--- src/rtl/semaphore_pkg.sv ---
// rtl/semaphore_pkg.sv - shared state encodings, lamp decode and tick defaults for the traffic-light head
//
// Contents:
//   state_t       4-bit state encoding (OFF, RED, YELLOW_RED, GREEN, YELLOW)
//   TIMER_W       width of the dwell down-counter
//   DEF_*_TICKS   default phase lengths in clock cycles
//   lamp_decode   state -> {red, yellow, green}

package semaphore_pkg;

    localparam int TIMER_W = 8;

    localparam int unsigned DEF_RED_TICKS        = 10;
    localparam int unsigned DEF_YELLOW_RED_TICKS = 2;
    localparam int unsigned DEF_GREEN_TICKS      = 8;
    localparam int unsigned DEF_YELLOW_TICKS     = 3;

    // Encodings are visible to the intersection controller through state_out,
    // so they are fixed values rather than tool-chosen.
    typedef enum logic [3:0] {
        ST_OFF        = 4'b0001,
        ST_RED        = 4'b0010,
        ST_YELLOW_RED = 4'b0011,
        ST_GREEN      = 4'b0100,
        ST_YELLOW     = 4'b0101
    } state_t;

    // Lamp vector ordering is {red, yellow, green}. Illegal encodings stay dark.
    function automatic logic [2:0] lamp_decode(input state_t s);
        logic [2:0] lamps;
        lamps = 3'b000;
        case (s)
            ST_OFF:        lamps = 3'b000;
            ST_RED:        lamps = 3'b100;
            ST_YELLOW_RED: lamps = 3'b110;
            ST_GREEN:      lamps = 3'b001;
            ST_YELLOW:     lamps = 3'b010;
            default:       lamps = 3'b000;
        endcase
        return lamps;
    endfunction

    // Converts a phase length (1..255) into the value loaded on phase entry.
    // The phase ends on the edge that sees the counter at zero, hence the -1.
    function automatic logic [TIMER_W-1:0] ticks_to_load(input int unsigned ticks);
        return TIMER_W'(ticks - 1);
    endfunction

endpackage

--- src/rtl/semaphore_dwell_timer.sv ---
// rtl/semaphore_dwell_timer.sv - 8-bit phase dwell down-counter with load strobe and zero flag
//
// Ports:
//   clk       system clock
//   rst       asynchronous reset, active-high; clears the counter
//   load      load strobe, asserted on the edge that enters a new state
//   load_val  value loaded when load is high
//   zero      high while the counter is 0 (current phase is in its last cycle)

module semaphore_dwell_timer
    import semaphore_pkg::*;
(
    input  logic               clk,
    input  logic               rst,
    input  logic               load,
    input  logic [TIMER_W-1:0] load_val,
    output logic               zero
);

    logic [TIMER_W-1:0] cnt_q;

    always_ff @(posedge clk or posedge rst) begin
        if (rst) begin
            cnt_q <= '0;
        end else if (load) begin
            cnt_q <= load_val;
        end else if (cnt_q != '0) begin
            // Saturates at zero so a head parked in OFF never wraps.
            cnt_q <= cnt_q - 1'b1;
        end
    end

    assign zero = (cnt_q == '0);

endmodule

--- src/rtl/semaphore_ctrl_fsm.sv ---
// rtl/semaphore_ctrl_fsm.sv - Moore FSM for one traffic-light head, European RED/YELLOW_RED/GREEN/YELLOW sequence
//
// Ports:
//   clk        system clock, all state changes on the rising edge
//   rst_n      asynchronous reset, active-high (asserted = 1) despite the name
//   enable     1 = cycle the lights, 0 = go dark (sampled synchronously)
//   red        red lamp
//   yellow     yellow lamp
//   green      green lamp
//   state_out  current state register, no added latency

module semaphore_ctrl_fsm
    import semaphore_pkg::*;
#(
    parameter int unsigned RED_TICKS        = DEF_RED_TICKS,
    parameter int unsigned YELLOW_RED_TICKS = DEF_YELLOW_RED_TICKS,
    parameter int unsigned GREEN_TICKS      = DEF_GREEN_TICKS,
    parameter int unsigned YELLOW_TICKS     = DEF_YELLOW_TICKS
) (
    input  logic       clk,
    input  logic       rst_n,
    input  logic       enable,
    output logic       red,
    output logic       yellow,
    output logic       green,
    output logic [3:0] state_out
);

    localparam logic [TIMER_W-1:0] RED_LOAD        = ticks_to_load(RED_TICKS);
    localparam logic [TIMER_W-1:0] YELLOW_RED_LOAD = ticks_to_load(YELLOW_RED_TICKS);
    localparam logic [TIMER_W-1:0] GREEN_LOAD      = ticks_to_load(GREEN_TICKS);
    localparam logic [TIMER_W-1:0] YELLOW_LOAD     = ticks_to_load(YELLOW_TICKS);

    state_t             state_q;
    state_t             state_d;
    logic               timer_load;
    logic [TIMER_W-1:0] timer_load_val;
    logic               timer_zero;

    always_ff @(posedge clk or posedge rst_n) begin
        if (rst_n) begin
            state_q <= ST_OFF;
        end else begin
            state_q <= state_d;
        end
    end

    always_comb begin
        state_d        = state_q;
        timer_load     = 1'b0;
        timer_load_val = '0;

        if (!enable) begin
            // Going dark wins over everything, even mid-phase.
            state_d = ST_OFF;
        end else begin
            case (state_q)
                ST_OFF:        state_d = ST_RED;
                ST_RED:        if (timer_zero) state_d = ST_YELLOW_RED;
                ST_YELLOW_RED: if (timer_zero) state_d = ST_GREEN;
                ST_GREEN:      if (timer_zero) state_d = ST_YELLOW;
                ST_YELLOW:     if (timer_zero) state_d = ST_RED;
                default:       state_d = ST_OFF;
            endcase
        end

        // Every state change is a phase entry and reloads the dwell timer.
        // Entering OFF loads 0, which discards whatever was left of the
        // abandoned phase. YELLOW->RED always changes state, so RED is
        // reloaded at the start of each lap.
        timer_load = (state_d != state_q);
        case (state_d)
            ST_RED:        timer_load_val = RED_LOAD;
            ST_YELLOW_RED: timer_load_val = YELLOW_RED_LOAD;
            ST_GREEN:      timer_load_val = GREEN_LOAD;
            ST_YELLOW:     timer_load_val = YELLOW_LOAD;
            default:       timer_load_val = '0;
        endcase
    end

    semaphore_dwell_timer u_dwell_timer (
        .clk      (clk),
        .rst      (rst_n),
        .load     (timer_load),
        .load_val (timer_load_val),
        .zero     (timer_zero)
    );

    assign state_out              = state_q;
    assign {red, yellow, green}   = lamp_decode(state_q);

endmodule

--- config.mk ---
export PLATFORM = ihp-sg13g2
export DESIGN_NAME = semaphore_ctrl_fsm
export DESIGN_NICKNAME = d
export VERILOG_FILES = /design/src/rtl/semaphore_pkg.sv /design/src/rtl/semaphore_dwell_timer.sv /design/src/rtl/semaphore_ctrl_fsm.sv
export SDC_FILE = /design/constraint.sdc
export NUM_CORES = 1
export LEC_CHECK = 0
export ABC_AREA = 1
export BUFFER_PORTS_ARGS = -buffer_cell sg13g2_buf_2
export CORE_AREA = 24 24 87 90
export CTS_BUF_LIST = sg13g2_buf_8 sg13g2_buf_16
export DETAILED_ROUTE_END_ITERATION = 16
export DIE_AREA = 0 0 111 114
export SYNTH_ARGS = -nofsm -noshare
export SYNTH_HDL_FRONTEND = slang
export SYNTH_SLANG_ARGS = --single-unit
--- constraint.sdc ---
create_clock -name clk -period 1.85 [get_ports clk]
set_input_delay 0.0925 -clock clk [delete_from_list [all_inputs] [get_ports clk]]
set_output_delay 0.0925 -clock clk [all_outputs]
set_load 0.02 [all_outputs]
--- ihp-sg13g2_excerpts/config.mk ---
# Excerpt of ihp-sg13g2/config.mk
# The design's config.mk overrides what is set with ?=.
export DONT_USE_CELLS += \
sg13g2_lgcp_1 \
sg13g2_sighold \
sg13g2_slgcp_1 \
sg13g2_dfrbp_2
export MIN_ROUTING_LAYER    ?= Metal2
export MAX_ROUTING_LAYER    ?= Metal5
--- ihp-sg13g2_excerpts/tech.lef ---
# Excerpt of ihp-sg13g2/lef/sg13g2_tech.lef
LAYER Metal1
  TYPE ROUTING ;
  DIRECTION HORIZONTAL ;
  PITCH 0.42 ;
  WIDTH 0.16 ;
END Metal1
LAYER Metal2
  TYPE ROUTING ;
  DIRECTION VERTICAL ;
  PITCH 0.48 ;
  WIDTH 0.20 ;
END Metal2
LAYER Metal3
  TYPE ROUTING ;
  DIRECTION HORIZONTAL ;
  PITCH 0.42 ;
  WIDTH 0.20 ;
END Metal3
LAYER Metal4
  TYPE ROUTING ;
  DIRECTION VERTICAL ;
  PITCH 0.48 ;
  WIDTH 0.20 ;
END Metal4
LAYER Metal5
  TYPE ROUTING ;
  DIRECTION HORIZONTAL ;
  PITCH 0.42 ;
  WIDTH 0.20 ;
END Metal5
# Excerpt of ihp-sg13g2/lef/sg13g2_stdcell.lef
SITE CoreSite
  CLASS CORE ;
  SIZE 0.48 BY 3.78 ;
END CoreSite
--- ihp-sg13g2_excerpts/setRC.tcl ---
# Excerpt of ihp-sg13g2/setRC.tcl
# kohm/um and pF/um, for estimates until the routed wires are extracted.
set_layer_rc -layer Metal2 -resistance 2.53519E-03 -capacitance 1.69121E-04
set_layer_rc -layer Metal3 -resistance 1.54329E-03 -capacitance 1.82832E-04
set_layer_rc -layer Metal4 -resistance 6.31424E-04 -capacitance 1.66454E-04
set_layer_rc -layer Metal5 -resistance 6.84051E-04 -capacitance 8.57431E-05
set_wire_rc -signal -resistance 2.07259E-03 -capacitance 1.73072E-04
set_wire_rc -clock -resistance 2.48603E-03 -capacitance 1.44812E-04
--- ihp-sg13g2_excerpts/cells.lib ---
/* Parts of the Liberty data used for synthesis and timing (excerpt, values as in the source). It
   holds, for a selection of cell families, the type with the most instances after synthesis of the
   first run. Some cells of the worst setup path after layout of the first run are included. Delay
   tables are given for some arcs of that path, cut to the rows and columns near its slews and
   loads. The other tables are samples, cut to their first index points. Everything else is left
   out. */
/* ihp-sg13g2/lib/sg13g2_stdcell_typ_1p20V_25C.lib */
library (sg13g2_stdcell_typ_1p20V_25C) {
  delay_model : table_lookup;
  capacitive_load_unit (1,pf);
  leakage_power_unit : "1pW";
  time_unit : "1ns";
  voltage_unit : "1V";
  nom_temperature : 25;
  nom_voltage : 1.2;
  operating_conditions (sg13g2_stdcell_typ_1p20V_25C) {
    process : 1;
    temperature : 25;
    voltage : 1.2;
  }
  lu_table_template (TIMING_DELAY_7x7ds1) {
    variable_1 : input_net_transition;
    variable_2 : total_output_net_capacitance;
  }
  power_lut_template (passive_POWER_7x1ds1) {
    variable_1 : input_transition_time;
  }
  cell (sg13g2_a21oi_1) {
    area : 9.072;
    cell_leakage_power : 114.477;
    pin (Y) {
      direction : "output";
      function : "!((A1*A2)+B1)";
    }
    pin (A1) {
      direction : "input";
      capacitance : 0.00301392;
    }
    pin (A2) {
      direction : "input";
      capacitance : 0.00304949;
    }
    pin (B1) {
      direction : "input";
      capacitance : 0.00287829;
    }
  }
  cell (sg13g2_a21oi_2) {
    area : 14.5152;
    pin (Y) {
      direction : "output";
      function : "!((A1*A2)+B1)";
      timing () {
        related_pin : "A1";
        timing_sense : negative_unate;
        timing_type : combinational;
        cell_rise (TIMING_DELAY_7x7ds1) {
          index_1 ("0.0966, 0.174, 0.3294");
          index_2 ("0.001, 0.0468");
          values ( \
            "0.0672979, 0.210893", \
            "0.0802396, 0.238021", \
            "0.0951889, 0.285704" \
          );
        }
      }
    }
    pin (A1) {
      direction : "input";
      capacitance : 0.00581304;
    }
    pin (A2) {
      direction : "input";
      capacitance : 0.00608028;
    }
    pin (B1) {
      direction : "input";
      capacitance : 0.00564011;
    }
  }
  cell (sg13g2_dfrbpq_1) {
    area : 48.9888;
    cell_leakage_power : 510.516;
    pin (Q) {
      direction : "output";
      function : "IQ";
      timing () {
        related_pin : "CLK";
        timing_sense : non_unate;
        timing_type : rising_edge;
        cell_fall (TIMING_DELAY_7x7ds1) {
          index_1 ("0.0186, 0.0966");
          index_2 ("0.001, 0.0234");
          values ( \
            "0.154285, 0.209118", \
            "0.191894, 0.246853" \
          );
        }
      }
    }
    pin (CLK) {
      direction : "input";
      capacitance : 0.00276968;
      internal_power () {
        rise_power (passive_POWER_7x1ds1) {
          index_1 ("0.0186, 0.0966, 0.174");
          values ( \
            "0.0110468, 0.0106605, 0.0106869" \
          );
        }
      }
    }
    pin (D) {
      direction : "input";
      capacitance : 0.00141962;
    }
    pin (RESET_B) {
      direction : "input";
      capacitance : 0.00508666;
    }
    ff (IQ,IQN) {
      clear : "RESET_B'";
      clocked_on : "CLK";
      next_state : "D";
    }
  }
  cell (sg13g2_inv_1) {
    area : 5.4432;
    cell_leakage_power : 63.0032;
    pin (Y) {
      direction : "output";
      function : "!(A)";
    }
    pin (A) {
      direction : "input";
      capacitance : 0.00286745;
    }
  }
  cell (sg13g2_inv_2) {
    area : 7.2576;
    pin (Y) {
      direction : "output";
      function : "!(A)";
      timing () {
        related_pin : "A";
        timing_sense : negative_unate;
        timing_type : combinational;
        cell_fall (TIMING_DELAY_7x7ds1) {
          index_1 ("0.0966, 0.174, 0.3294");
          index_2 ("0.001, 0.0468");
          values ( \
            "0.0342181, 0.117249", \
            "0.0429622, 0.15119", \
            "0.0539328, 0.201876" \
          );
        }
      }
    }
    pin (A) {
      direction : "input";
      capacitance : 0.00567488;
    }
  }
  cell (sg13g2_nand2_1) {
    area : 7.2576;
    cell_leakage_power : 81.2456;
    pin (Y) {
      direction : "output";
      function : "!(A*B)";
    }
    pin (A) {
      direction : "input";
      capacitance : 0.00288593;
    }
    pin (B) {
      direction : "input";
      capacitance : 0.00297812;
    }
  }
  cell (sg13g2_nand2_2) {
    area : 10.8864;
    pin (Y) {
      direction : "output";
      function : "!(A*B)";
      timing () {
        related_pin : "A";
        timing_sense : negative_unate;
        timing_type : combinational;
        cell_fall (TIMING_DELAY_7x7ds1) {
          index_1 ("0.0186, 0.0966, 0.174, 0.3294");
          index_2 ("0.001, 0.0468");
          values ( \
            "0.027759, 0.128487", \
            "0.0486642, 0.169885", \
            "0.0604594, 0.205843", \
            "0.0763355, 0.262417" \
          );
        }
      }
    }
    pin (A) {
      direction : "input";
      capacitance : 0.00559162;
    }
    pin (B) {
      direction : "input";
      capacitance : 0.00571313;
    }
  }
  cell (sg13g2_nor2_2) {
    area : 10.8864;
    pin (Y) {
      direction : "output";
      function : "!(A+B)";
      timing () {
        related_pin : "B";
        timing_sense : negative_unate;
        timing_type : combinational;
        cell_rise (TIMING_DELAY_7x7ds1) {
          index_1 ("0.0186, 0.0966");
          index_2 ("0.0234, 0.039, 0.0648");
          values ( \
            "0.0993172, 0.144975, 0.219761", \
            "0.133242, 0.179925, 0.255235" \
          );
        }
      }
    }
    pin (A) {
      direction : "input";
      capacitance : 0.00580332;
    }
    pin (B) {
      direction : "input";
      capacitance : 0.00560432;
    }
  }
}
# The excerpt's cells in the synthesized netlist of the first run
[synth_cells_by_type]
columns = ["lib_cell", "count", "total_area_um2"]
rows = [
  ["nand2_1", 21, 152.4],
  ["inv_1", 15, 81.6],
  ["dfrbpq_1", 11, 538.9],
  ["a21oi_1", 8, 72.6],
  ["nand2_2", 2, 21.8],
  ["nor2_2", 2, 21.8],
  ["a21oi_2", 1, 14.5],
  ["inv_2", 1, 7.3],
  ["other types (11)", 30, 284.9],
  ["all cells", 91, 1195.7],
]

# Worst setup path after layout of the first run, arc by arc
# Extracted parasitics: loads include the wires, and delays are computed at the effective capacitance, not at the whole load.
[layout_path_start]
path_kind = "register to register"
launch_clk_at_ns = 0.1238
[layout_arcs]
columns = ["lib_cell", "pins", "edges", "wire_delay_in_ns", "input_slew_ns", "fanout", "load_pF", "cell_delay_ns"]
rows = [
  ["dfrbpq_1", "CLK->Q", "rise->fall", 0.0000, 0.0262, 3, 0.0165, 0.1958],
  ["nor2_2", "A->Y", "fall->rise", 0.0001, 0.0584, 3, 0.0150, 0.0954],
  ["nand3_1", "A->Y", "rise->fall", 0.0002, 0.0805, 2, 0.0090, 0.1161],
  ["nor3_2", "C->Y", "fall->rise", 0.0000, 0.1053, 8, 0.0389, 0.2488],
  ["nand2_2", "A->Y", "rise->fall", 0.0005, 0.2731, 5, 0.0235, 0.1547],
  ["a21oi_2", "A1->Y", "fall->rise", 0.0002, 0.1220, 3, 0.0117, 0.1061],
  ["nand3_1", "A->Y", "rise->fall", 0.0001, 0.0777, 1, 0.0034, 0.0791],
  ["nand2_1", "A->Y", "fall->rise", 0.0000, 0.0666, 1, 0.0071, 0.0567],
  ["nand2_2", "A->Y", "rise->fall", 0.0001, 0.0461, 2, 0.0101, 0.0566],
  ["nor2_2", "B->Y", "fall->rise", 0.0001, 0.0451, 7, 0.0319, 0.1356],
  ["inv_2", "A->Y", "rise->fall", 0.0004, 0.1459, 4, 0.0169, 0.0741],
  ["nor3_1", "C->Y", "fall->rise", 0.0001, 0.0529, 1, 0.0026, 0.0808],
]
[layout_capture]
arrival_ns = 1.5251
required_time_ns = 1.8435
slack_ns = 0.3184

==> metrics.cfg, run 1 <==
[logic_synthesis]
yosysTopAreaCell = dfrbpq_1
netlist_area_um2 = 1196
synth_area_per_cell_um2 = 13.14
synth.area.top_cells = dfrbpq_1 45%, nand2_1 13%, inv_1 6.8%
syn_nets = 94
seq_area_frac_synth_pct = 45.07
netlist_instances = 91
yosysTopAreaCellShare_pct = 45.07
synth_seq_cells = 11
yosysWarningCount = 1
yosysUniqueCellTypes = 19

[finish]
fin_nets = 108
finalInstanceArea_um2 = 1352
synthToLayoutAreaGrowth_pct = 13.05
layout_common_cells = 21 x nand2_1, 16 x inv_1, 11 x dfrbpq_1
drive_above_1_share_pct = 17.31
utilization_pct = 35.54
final_common_cell = nand2_1
diodes = 0

[timing]
worst_clock_skew_ns = 0.0003742
holdWs_ns = 0.1884
timing.fmax_ghz = 0.6529
tns_ns = 0
slew-limit-headroom_pct = 89.11
drv_fanout = 0
fin_crit_sh_pct = 82.79
setup_viol = 0
hold_viol_final = 0
tightest_slew_ns = 0.2731
period_minus_slack_ns = 1.532
drv_slew = 0
rsz0062_at_grt = no

[worst_setup_path]
arrival_ns = 1.53
crit_type = register to register
cp_slowest_cell = nor3_2
critPathBufInv = 1
endpoint_kind = register
start_kind = register
crit_chain = nor2_2 > nand3_1 > nor3_2 > nand2_2 > a21oi_2 > nand3_1 > nand2_1 > nand2_2 > nor2_2 > inv_2 > nor3_1
cp_top_family = simple AND/OR/NAND/NOR gates
critPathMaxStageDelay_ns = 0.25
crit_fanout = 8
critical_path_required_ns = 1.84

[floorplanning]
die_area_um2 = 12650
die_h_um = 114
core.rowCount = 16
core_um2 = 3803
dieWidth_um = 111
initial_core_util_pct = 31.44
num_tap_cells = 0
io_pins = 10

[flow_run]
maxCapViolations = 0

[clocking]
clk_pin_slew_ns = 0.03
cts_resized = 0
cts_root_buffer = buf_8
insertion_delay_ns = 0.12
numCtsBuffers = 3
cts_tree = done
postCtsSetupBuffers = 0
clock_sinks = 11
ctsHoldBuffers = 0
clock_path_buffers = 2
htreeDepth = 1

[drt]
via_per_inst = 5.500
drtPass1Iterations = 4
wl_per_cell_um = 19.24
wl_mm = 2.001
wl_metal3_um = 818
num_vias = 572
drc_errors = 0
first_iter_violations = 13
wl_metal2_mm = 1.152
ant_nets = 0
dr_wl_metal4_um = 30

[power]
power.internal_mw = 0.7313
p_clk_share_pct = 15.9
p_switching_mw = 0.4012
vdd_drop_max_uv = 5007
p_leak_nw = 158.0
seqPwrFrac_pct = 42.8
p_comb_share_pct = 41.3
power_mw = 1.133
power_switching_share_pct = 35.42
p_per_area_nw_per_um2 = 838.0

[global_route]
grt_overflow = 0
grt_pass1_vias = 619
grt_use_total_pct = 2.564
antenna_found_initial = 0
grt_max_degree = 9
grt_pass1_wl_mm = 3.578

[run_status]
status = finished, final reports clean

[placed_design]
numPortBuffers = 8
dp_hpwl_mm = 1.616
placed_cell_area_um2 = 1276
place.gp.congestion = 0.4598

[hold_path]
hp-class = input port to register

sequential cells by signal, indices dropped and copies added, names as in the netlist:
register / flops
u_dwell_timer.cnt_q: 8
state_out: 3
through the flow:
step | setup slack, ns | cells
after floorplan | 0.4857 | 91
after detailed placement | 0.3319 | 100
after global placement | 0.3901 | 100
final | 0.3184 | 104
after global routing | 0.06926 | 104
after CTS | 0.3183 | 104
layer usage:
layer / vias up / track usage [%] / part of all wire [%]
Metal1: 319 / - / -
Metal2: 247 / 6.672 / 58
Metal3: 6 / 3.950 / 41
Metal4: 0 / 0 / 1.5
Metal5: - / 0 / 0
synth_stat cells:
cell type,n
nor2_2,2
nand2_2,2
a21oi_2,1
nor2_1,8
inv_2,1
buf_1,1
dfrbpq_1,11
o21ai_1,2
nand4_1,2
nand2_1,21
nor3_1,2
xnor2_1,3
tielo,1
inv_1,15
nand3_1,7
nand2b_1,2
a21oi_1,8
nand3b_1,1
nor3_2,1
power groups by stage:
stage	clock network (mW)	logic (mW)	registers, mW
detailed placement	0	0.470	0.487
CTS	0.185	0.472	0.484
global route	0.194	0.541	0.493
floorplan	0	0.345	0.487
finish	0.180	0.468	0.485
global placement	0	0.460	0.486
path summary, 6_finish.rpt:
check                                       start                      to  slack [ns]  cells after the start
max                        u_dwell_timer.cnt_q[0]  u_dwell_timer.cnt_q[7]        0.32                     11
min                                        enable            state_out[1]        0.19                      3
max reg2reg                u_dwell_timer.cnt_q[0]  u_dwell_timer.cnt_q[7]        0.32                     11
min reg2reg                u_dwell_timer.cnt_q[4]  u_dwell_timer.cnt_q[4]        0.30                      2
max in group asynchronous                   rst_n  u_dwell_timer.cnt_q[2]        1.33                      3
min in group asynchronous                   rst_n            state_out[1]        0.23                      2
cell families (layout without fill, tap and decap cells):
group / Yosys count / after routing / synth area share, %
simple gates: 48 / 48 / 33.84
other cells: 1 / 1 / 0.6070
xor+xnor: 3 / 3 / 3.642
compound gates: 11 / 11 / 8.801
buf+inv: 17 / 30 / 8.042
flops: 11 / 11 / 45.07
layout make-up:
type | count | area, µm²
flip-flops and latches | 11 | 538.9
clock buffers | 3 | 70.76
clock inverters | 1 | 5.443
repair buffers | 10 | 87.09
tie cells | 1 | 7.258
fillers | 255 | 2451
inverters | 16 | 88.91
multi-input cells | 62 | 553.4
worst register-to-register path: cells and delay by family (launching register included):
family,cells,stage delay (ns)
buf+inv,1,0.07
flops,1,0.20
compound gates,1,0.11
simple gates,9,1.05
(Power assumes the default switching activity.)
==> run 2: changes to the inputs <==
--- a/config.mk
+++ b/config.mk
@@ -5,7 +5,7 @@
 export SDC_FILE = /design/constraint.sdc
 export NUM_CORES = 1
 export LEC_CHECK = 0
-export ABC_AREA = 1
+export ABC_AREA = 0
 export BUFFER_PORTS_ARGS = -buffer_cell sg13g2_buf_2
 export CORE_AREA = 24 24 87 90
 export CTS_BUF_LIST = sg13g2_buf_8 sg13g2_buf_16
==> constraint.sdc (replaced) <==
create_clock -name clk -period 1.45 [get_ports clk]
set_input_delay 0.0725 -clock clk [delete_from_list [all_inputs] [get_ports clk]]
set_output_delay 0.0725 -clock clk [all_outputs]
set_load 0.02 [all_outputs]
==> metrics.cfg, run 2 <==
[run_status]
status = finished, final reports clean

[drt]
num_vias = 680  ; +19%
via_per_inst = 6.602  ; +20%
drc_errors = 0  ; unchanged
wl_mm = 2.432  ; +22%
ant_nets = 0  ; unchanged
wl_per_cell_um = 23.61  ; +23%
drtPass1Iterations = 4  ; unchanged
first_iter_violations = 60  ; +47

[timing]
tightest_slew_ns = 0.2819  ; +0.008855 ns
period_minus_slack_ns = 1.139  ; -0.3926 ns
slew-limit-headroom_pct = 88.76  ; -0.35 points
drv_slew = 0  ; unchanged
fin_crit_sh_pct = 78.55  ; -4.2 points
timing.fmax_ghz = 0.8780  ; +34%
rsz0062_at_grt = no
worst_clock_skew_ns = 0.003315  ; +0.002941 ns
setup_viol = 0  ; unchanged
tns_ns = 0  ; unchanged
holdWs_ns = 0.1457  ; -0.04265 ns
finalWorstSetupSlack_ns = 0.3110  ; -0.007386 ns
hold_viol_final = 0  ; unchanged
drv_fanout = 0  ; unchanged

[logic_synthesis]
synthTopCellsByCount = 11 x dfrbpq_1, 11 x o21ai_1, 9 x nor2_1, 8 x nor3_1, 6 x a21oi_1
synth_area_per_cell_um2 = 14.38  ; +9.4%
netlist_instances = 92  ; +1.1%
seq_area_frac_synth_pct = 40.74  ; -4.3 points
yosysTopAreaCell = dfrbpq_1
yosysUniqueCellTypes = 27  ; +8
synthXorXnorAreaFrac_pct = 1.097  ; -2.5 points
ys.flop_type = dfrbpq_1
yosysTopAreaCellShare_pct = 40.74  ; -4.3 points
yosysWarningCount = 1  ; unchanged
syn_nets = 95  ; +1.1%
synth_seq_cells = 11  ; unchanged
synth_compound_area_share_pct = 17.01  ; +8.2 points
synth.area.top_cells = dfrbpq_1 41%, o21ai_1 7.5%, nor3_1 5.5%
netlist_area_um2 = 1323  ; +11%
synth-simple-area-share_pct = 32.51  ; -1.3 points
muxShareOfSynthArea_pct = 1.372  ; +1.4 points
synth_comb_area_leader = simple AND/OR/NAND/NOR gates

[power]
p_per_area_nw_per_um2 = 900.7  ; +7.5%
p_leak_nw = 152.3  ; -3.6%
power_mw = 1.303  ; +15%
vdd_drop_max_uv = 2892  ; -42%

[placed_design]
pre_cts_ws_ns = 0.3373  ; +0.005420 ns
numPortBuffers = 8  ; unchanged
placed_cell_area_um2 = 1370  ; +7.4%
dp_cells = 99  ; -1.0%
place.gp.congestion = 0.4747  ; +3.2%
dp_hpwl_mm = 1.896  ; +17%

[global_route]
antenna_found_initial = 0  ; unchanged
grt_overflow = 0  ; unchanged
globalRoutemetal4Util_pct = 0  ; unchanged
grt_pass1_vias = 649  ; +4.8%
grt_use_total_pct = 2.868  ; +0.30 points
metal3_usage_pct = 4.632  ; +0.68 points
grt-busiest-layer = Metal2
metal2_usage_pct = 7.173  ; +0.50 points
grt_max_degree = 9  ; unchanged
grt_pass1_wl_mm = 3.996  ; +12%

[finish]
synthToLayoutAreaGrowth_pct = 9.328
top_register = u_dwell_timer.cnt_q
largest_reg_flops = 8  ; unchanged
nFillCells = 252  ; -1.2%
drive_above_1_share_pct = 14.56  ; -2.7 points
finalNonFillerCells = 103  ; -0.96%
utilization_pct = 38.02  ; +2.5 points
fin_nets = 107  ; -0.93%
finalInstanceArea_um2 = 1446  ; +7.0%
diodes = 0  ; unchanged
layout_common_cells = 11 x o21ai_1, 11 x dfrbpq_1, 9 x nor2_1

[clocking]
cts_tree = done
ctsHoldBuffers = 0  ; unchanged
clock_path_buffers = 2  ; unchanged
insertion_delay_ns = 0.13  ; about the same
htreeDepth = 1  ; unchanged
cts_root_buffer = buf_8
cts_resized = 0  ; unchanged
numCtsBuffers = 3  ; unchanged
clk_pin_slew_ns = 0.03  ; about the same
postCtsSetupBuffers = 0  ; unchanged
clock_sinks = 11  ; unchanged

[floorplanning]
core.rowCount = 16  ; unchanged
initial_core_util_pct = 34.78  ; +3.3 points
die_h_um = 114  ; unchanged
dieWidth_um = 111  ; unchanged
io_pins = 10  ; unchanged
die_area_um2 = 12650  ; unchanged
num_tap_cells = 0  ; unchanged
core_um2 = 3803  ; unchanged

[worst_setup_path]
cp_top_family = simple AND/OR/NAND/NOR gates
critical_path_required_ns = 1.45  ; -0.39 ns
crit_fanout = 7  ; -1
critPathMaxStageDelay_ns = 0.27  ; +0.02 ns
start_kind = register
arrival_ns = 1.14  ; -0.39 ns
critPathBufInv = 0  ; -1
crit_type = register to register
endpoint_kind = register
cp_slowest_cell = nor4_2
crit_chain = nor4_2 > and2_1 > mux2_1 > a21oi_2

[hold_path]
hp-class = input port to register

[flow_run]
maxCapViolations = 0  ; unchanged

-- run 2: cell families after synthesis --
group / Yosys count
buffers and inverters: 11
AO/OA/AOI/OAI: 22
other: 1
XOR/XNOR: 1
flip-flops: 11
AND/OR/NAND/NOR: 45
multiplexers: 1
-- run 2: power breakdown --
part	switching, mW	internal [mW]	total [mW]
sequential	0.0644	0.514	0.579
clock	0.0809	0.155	0.236
combinational	0.301	0.187	0.488
total	0.446	0.856	1.30
-- run 2: cell type report --
class | count | area (µm²) | share of cell area (%)
clock buffer | 3 | 70.76 | 4.893
clock inverter | 1 | 5.443 | 0.3764
inverter | 5 | 27.22 | 1.882
multi-input combinational | 69 | 687.7 | 47.55
sequential | 11 | 538.9 | 37.26
tie | 1 | 7.258 | 0.5019
timing repair buffer | 13 | 108.9 | 7.528
-- run 2: layer usage --
metal / up-vias / share of wire [%] / wire length [µm]
Metal2: 316 / 53 / 1293
Metal4: 0 / 1.5 / 37
Metal1: 358 / - / -
Metal3: 6 / 45 / 1101
Metal5: - / 0 / 0
-- run 2: final timing paths --
check,slack (ns),cells after the start,end,start
worst min-delay path,0.15,3,state_out[1],enable
worst max register to register,0.31,4,state_out[1],u_dwell_timer.cnt_q[0]
max in group asynchronous,0.94,3,state_out[0],rst_n
worst max-delay path,0.31,4,state_out[1],u_dwell_timer.cnt_q[0]
min in group asynchronous,0.20,2,u_dwell_timer.cnt_q[5],rst_n
worst min register to register,0.31,2,u_dwell_timer.cnt_q[7],u_dwell_timer.cnt_q[7]
-- run 2: worst register-to-register path, stage by stage, from the launching register on --
cell and delay, ns:
dfrbpq_1 0.25, nor4_2 0.27, and2_1 0.23, mux2_1 0.20, a21oi_2 0.07
==> run 3: changes to the inputs <==
--- a/config.mk
+++ b/config.mk
@@ -5,7 +5,7 @@
 export SDC_FILE = /design/constraint.sdc
 export NUM_CORES = 1
 export LEC_CHECK = 0
-export ABC_AREA = 0
+export ABC_AREA = 1
 export BUFFER_PORTS_ARGS = -buffer_cell sg13g2_buf_2
 export CORE_AREA = 24 24 87 90
 export CTS_BUF_LIST = sg13g2_buf_8 sg13g2_buf_16
==> constraint.sdc (replaced) <==
create_clock -name clk -period 1 [get_ports clk]
set_input_delay 0.05 -clock clk [delete_from_list [all_inputs] [get_ports clk]]
set_output_delay 0.05 -clock clk [all_outputs]
set_load 0.02 [all_outputs]
==> metrics.cfg, run 3 (synthesis gave the netlist of run 1 again) <==
[drt]
wl_metal3_um = 972  ; -12%
num_vias = 727  ; +6.9%
via_per_inst = 4.979  ; -25%
wl_mm = 2.501  ; +2.8%
highest_layer = Metal4
wl_metal2_mm = 1.432  ; +11%
first_iter_violations = 62  ; +3.3%
dr_wl_metal4_um = 96  ; +160%
drtPass1Iterations = 4  ; unchanged
ant_nets = 0  ; unchanged
drc_errors = 0  ; unchanged
wl_per_cell_um = 17.13  ; -27%

[timing]
drv_fanout = 0  ; unchanged
timing.fmax_ghz = 0.7564  ; -14%
fin_crit_sh_pct = 132.2  ; +54 points
slew-limit-headroom_pct = 93.96  ; +5.2 points
rsz0062_at_grt = yes
worst_clock_skew_ns = 0.001564  ; -0.001751 ns
tightest_slew_ns = 0.1515  ; -0.1304 ns
hold_viol_final = 0  ; unchanged
drv_slew = 0  ; unchanged
period_minus_slack_ns = 1.322  ; +0.1831 ns
setup_viol = 10  ; +10
finalWorstSetupSlack_ns = -0.3221  ; -0.6331 ns

[finish]
final_common_cell = buf_1
top_register = u_dwell_timer.cnt_q
fin_nets = 150  ; +40%
finalInstanceArea_um2 = 1733  ; +20%
drive_above_1_share_pct = 24.66  ; +10 points
layout_common_cells = 38 x buf_1, 16 x nand2_1, 15 x inv_1
diodes = 0  ; unchanged
utilization_pct = 45.56  ; +7.5 points
largest_reg_flops = 8  ; unchanged
synthToLayoutAreaGrowth_pct = 44.92

[floorplanning]
dieWidth_um = 111  ; unchanged
io_pins = 10  ; unchanged
num_tap_cells = 0  ; unchanged
core.rowCount = 16  ; unchanged
core_um2 = 3803  ; unchanged
die_area_um2 = 12650  ; unchanged
die_h_um = 114  ; unchanged
initial_core_util_pct = 31.44  ; -3.3 points

[clocking]
clock_path_buffers = 2  ; unchanged
insertion_delay_ns = 0.13  ; about the same
cts_tree = done
ctsHoldBuffers = 0  ; unchanged
clock_sinks = 11  ; unchanged
numCtsBuffers = 3  ; unchanged
clk_pin_slew_ns = 0.03  ; about the same
cts_root_buffer = buf_8
htreeDepth = 1  ; unchanged

[worst_setup_path]
critical_path_required_ns = 1.00  ; -0.45 ns
arrival_ns = 1.32  ; +0.18 ns
crit_type = register to register
start_kind = register
crit_fanout = 7  ; unchanged
endpoint_kind = register

[placed_design]
place.gp.congestion = 0.4628  ; -2.5%
dp_hpwl_mm = 1.907  ; +0.57%
placed_cell_area_um2 = 1564  ; +14%
numPortBuffers = 8  ; unchanged

[global_route]
grt_max_degree = 9  ; unchanged
grt_pass1_vias = 677  ; +4.3%
grt_use_total_pct = 2.876  ; +0.0082 points
grt_overflow = 0  ; unchanged
grt_pass1_wl_mm = 3.902  ; -2.4%
antenna_found_initial = 0  ; unchanged

[run_status]
status = finished, violations left
violations = setup timing

[power]
p_per_area_nw_per_um2 = 1484  ; +65%
p_leak_nw = 135.6  ; -11%
vdd_drop_max_uv = 14010  ; +380%

[hold_path]
hp-class = input port to register

[flow_run]
maxCapViolations = 0  ; unchanged

[run 3: report_power, final]
group | total [mW] | internal (mW) | switching, mW
logic | 1.35 | 0.600 | 0.752
registers | 0.880 | 0.828 | 0.0519
clock network | 0.340 | 0.224 | 0.116
total | 2.57 | 1.65 | 0.920
[run 3: routing by layer]
metal | vias to the layer above | global-route usage [%]
Metal2 | 304 | 7.983
Metal4 | 0 | 0
Metal3 | 22 | 4.064
Metal1 | 401 | -
Metal5 | - | 0
[run 3: stage by stage]
| step | instances | worst slack, ns | total power [mW] | TNS [ns] | hold WS, ns |
|---|---|---|---|---|---|
| after floorplan | 91 | -0.3578 | 1.543 | -2.837 | 0.1563 |
| after global placement | 136 | -0.2886 | 2.044 | -2.154 | 0.3175 |
| after detailed placement | 136 | -0.3154 | 2.074 | -2.498 | 0.3222 |
| after CTS | 145 | -0.3111 | 2.488 | -2.508 | 0.1836 |
| after global routing | 146 | -0.4511 | 2.759 | -3.911 | 0.1927 |
| final | 146 | -0.3221 | 2.572 | -2.624 | 0.1726 |
[run 3: path summary, 6_finish.rpt]
| check | startpoint | end | slack (ns) | cells after the start |
|---|---|---|---|---|
| min in group asynchronous | rst_n | state_out[1] | 0.20 | 2 |
| min | enable | state_out[1] | 0.17 | 4 |
| max in group asynchronous | rst_n | u_dwell_timer.cnt_q[2] | 0.60 | 3 |
| min reg2reg | u_dwell_timer.cnt_q[4] | u_dwell_timer.cnt_q[4] | 0.36 | 3 |
| max | u_dwell_timer.cnt_q[0] | u_dwell_timer.cnt_q[7] | -0.32 | 12 |
| max reg2reg | u_dwell_timer.cnt_q[0] | u_dwell_timer.cnt_q[7] | -0.32 | 12 |
[run 3: cell type report]
cell class | count | area [µm²]
fill | 251 | 2070
multi-input combinational | 62 | 593.3
sequential | 11 | 542.5
timing repair buffer | 52 | 422.8
inverter | 16 | 90.72
clock buffer | 3 | 70.76
tie | 1 | 7.258
clock inverter | 1 | 5.443
[run 3: critical path, stage by stage, from the launching register on]
cell	delay [ns]
dfrbpq_2	0.18
nor2_2	0.06
nand3_1	0.10
nor3_2	0.11
buf_8	0.11
nand3_1	0.07
nand2_1	0.05
nand3_1	0.09
nand2_1	0.07
nand2_2	0.06
nor2_2	0.14
inv_2	0.08
nor3_1	0.08
[run 3: repair_timing]
action	in CTS	in global routing
resized for setup	3	11
setup buffers	5	4
pin swaps	1	1
endpoints found under the setup margin	11	11
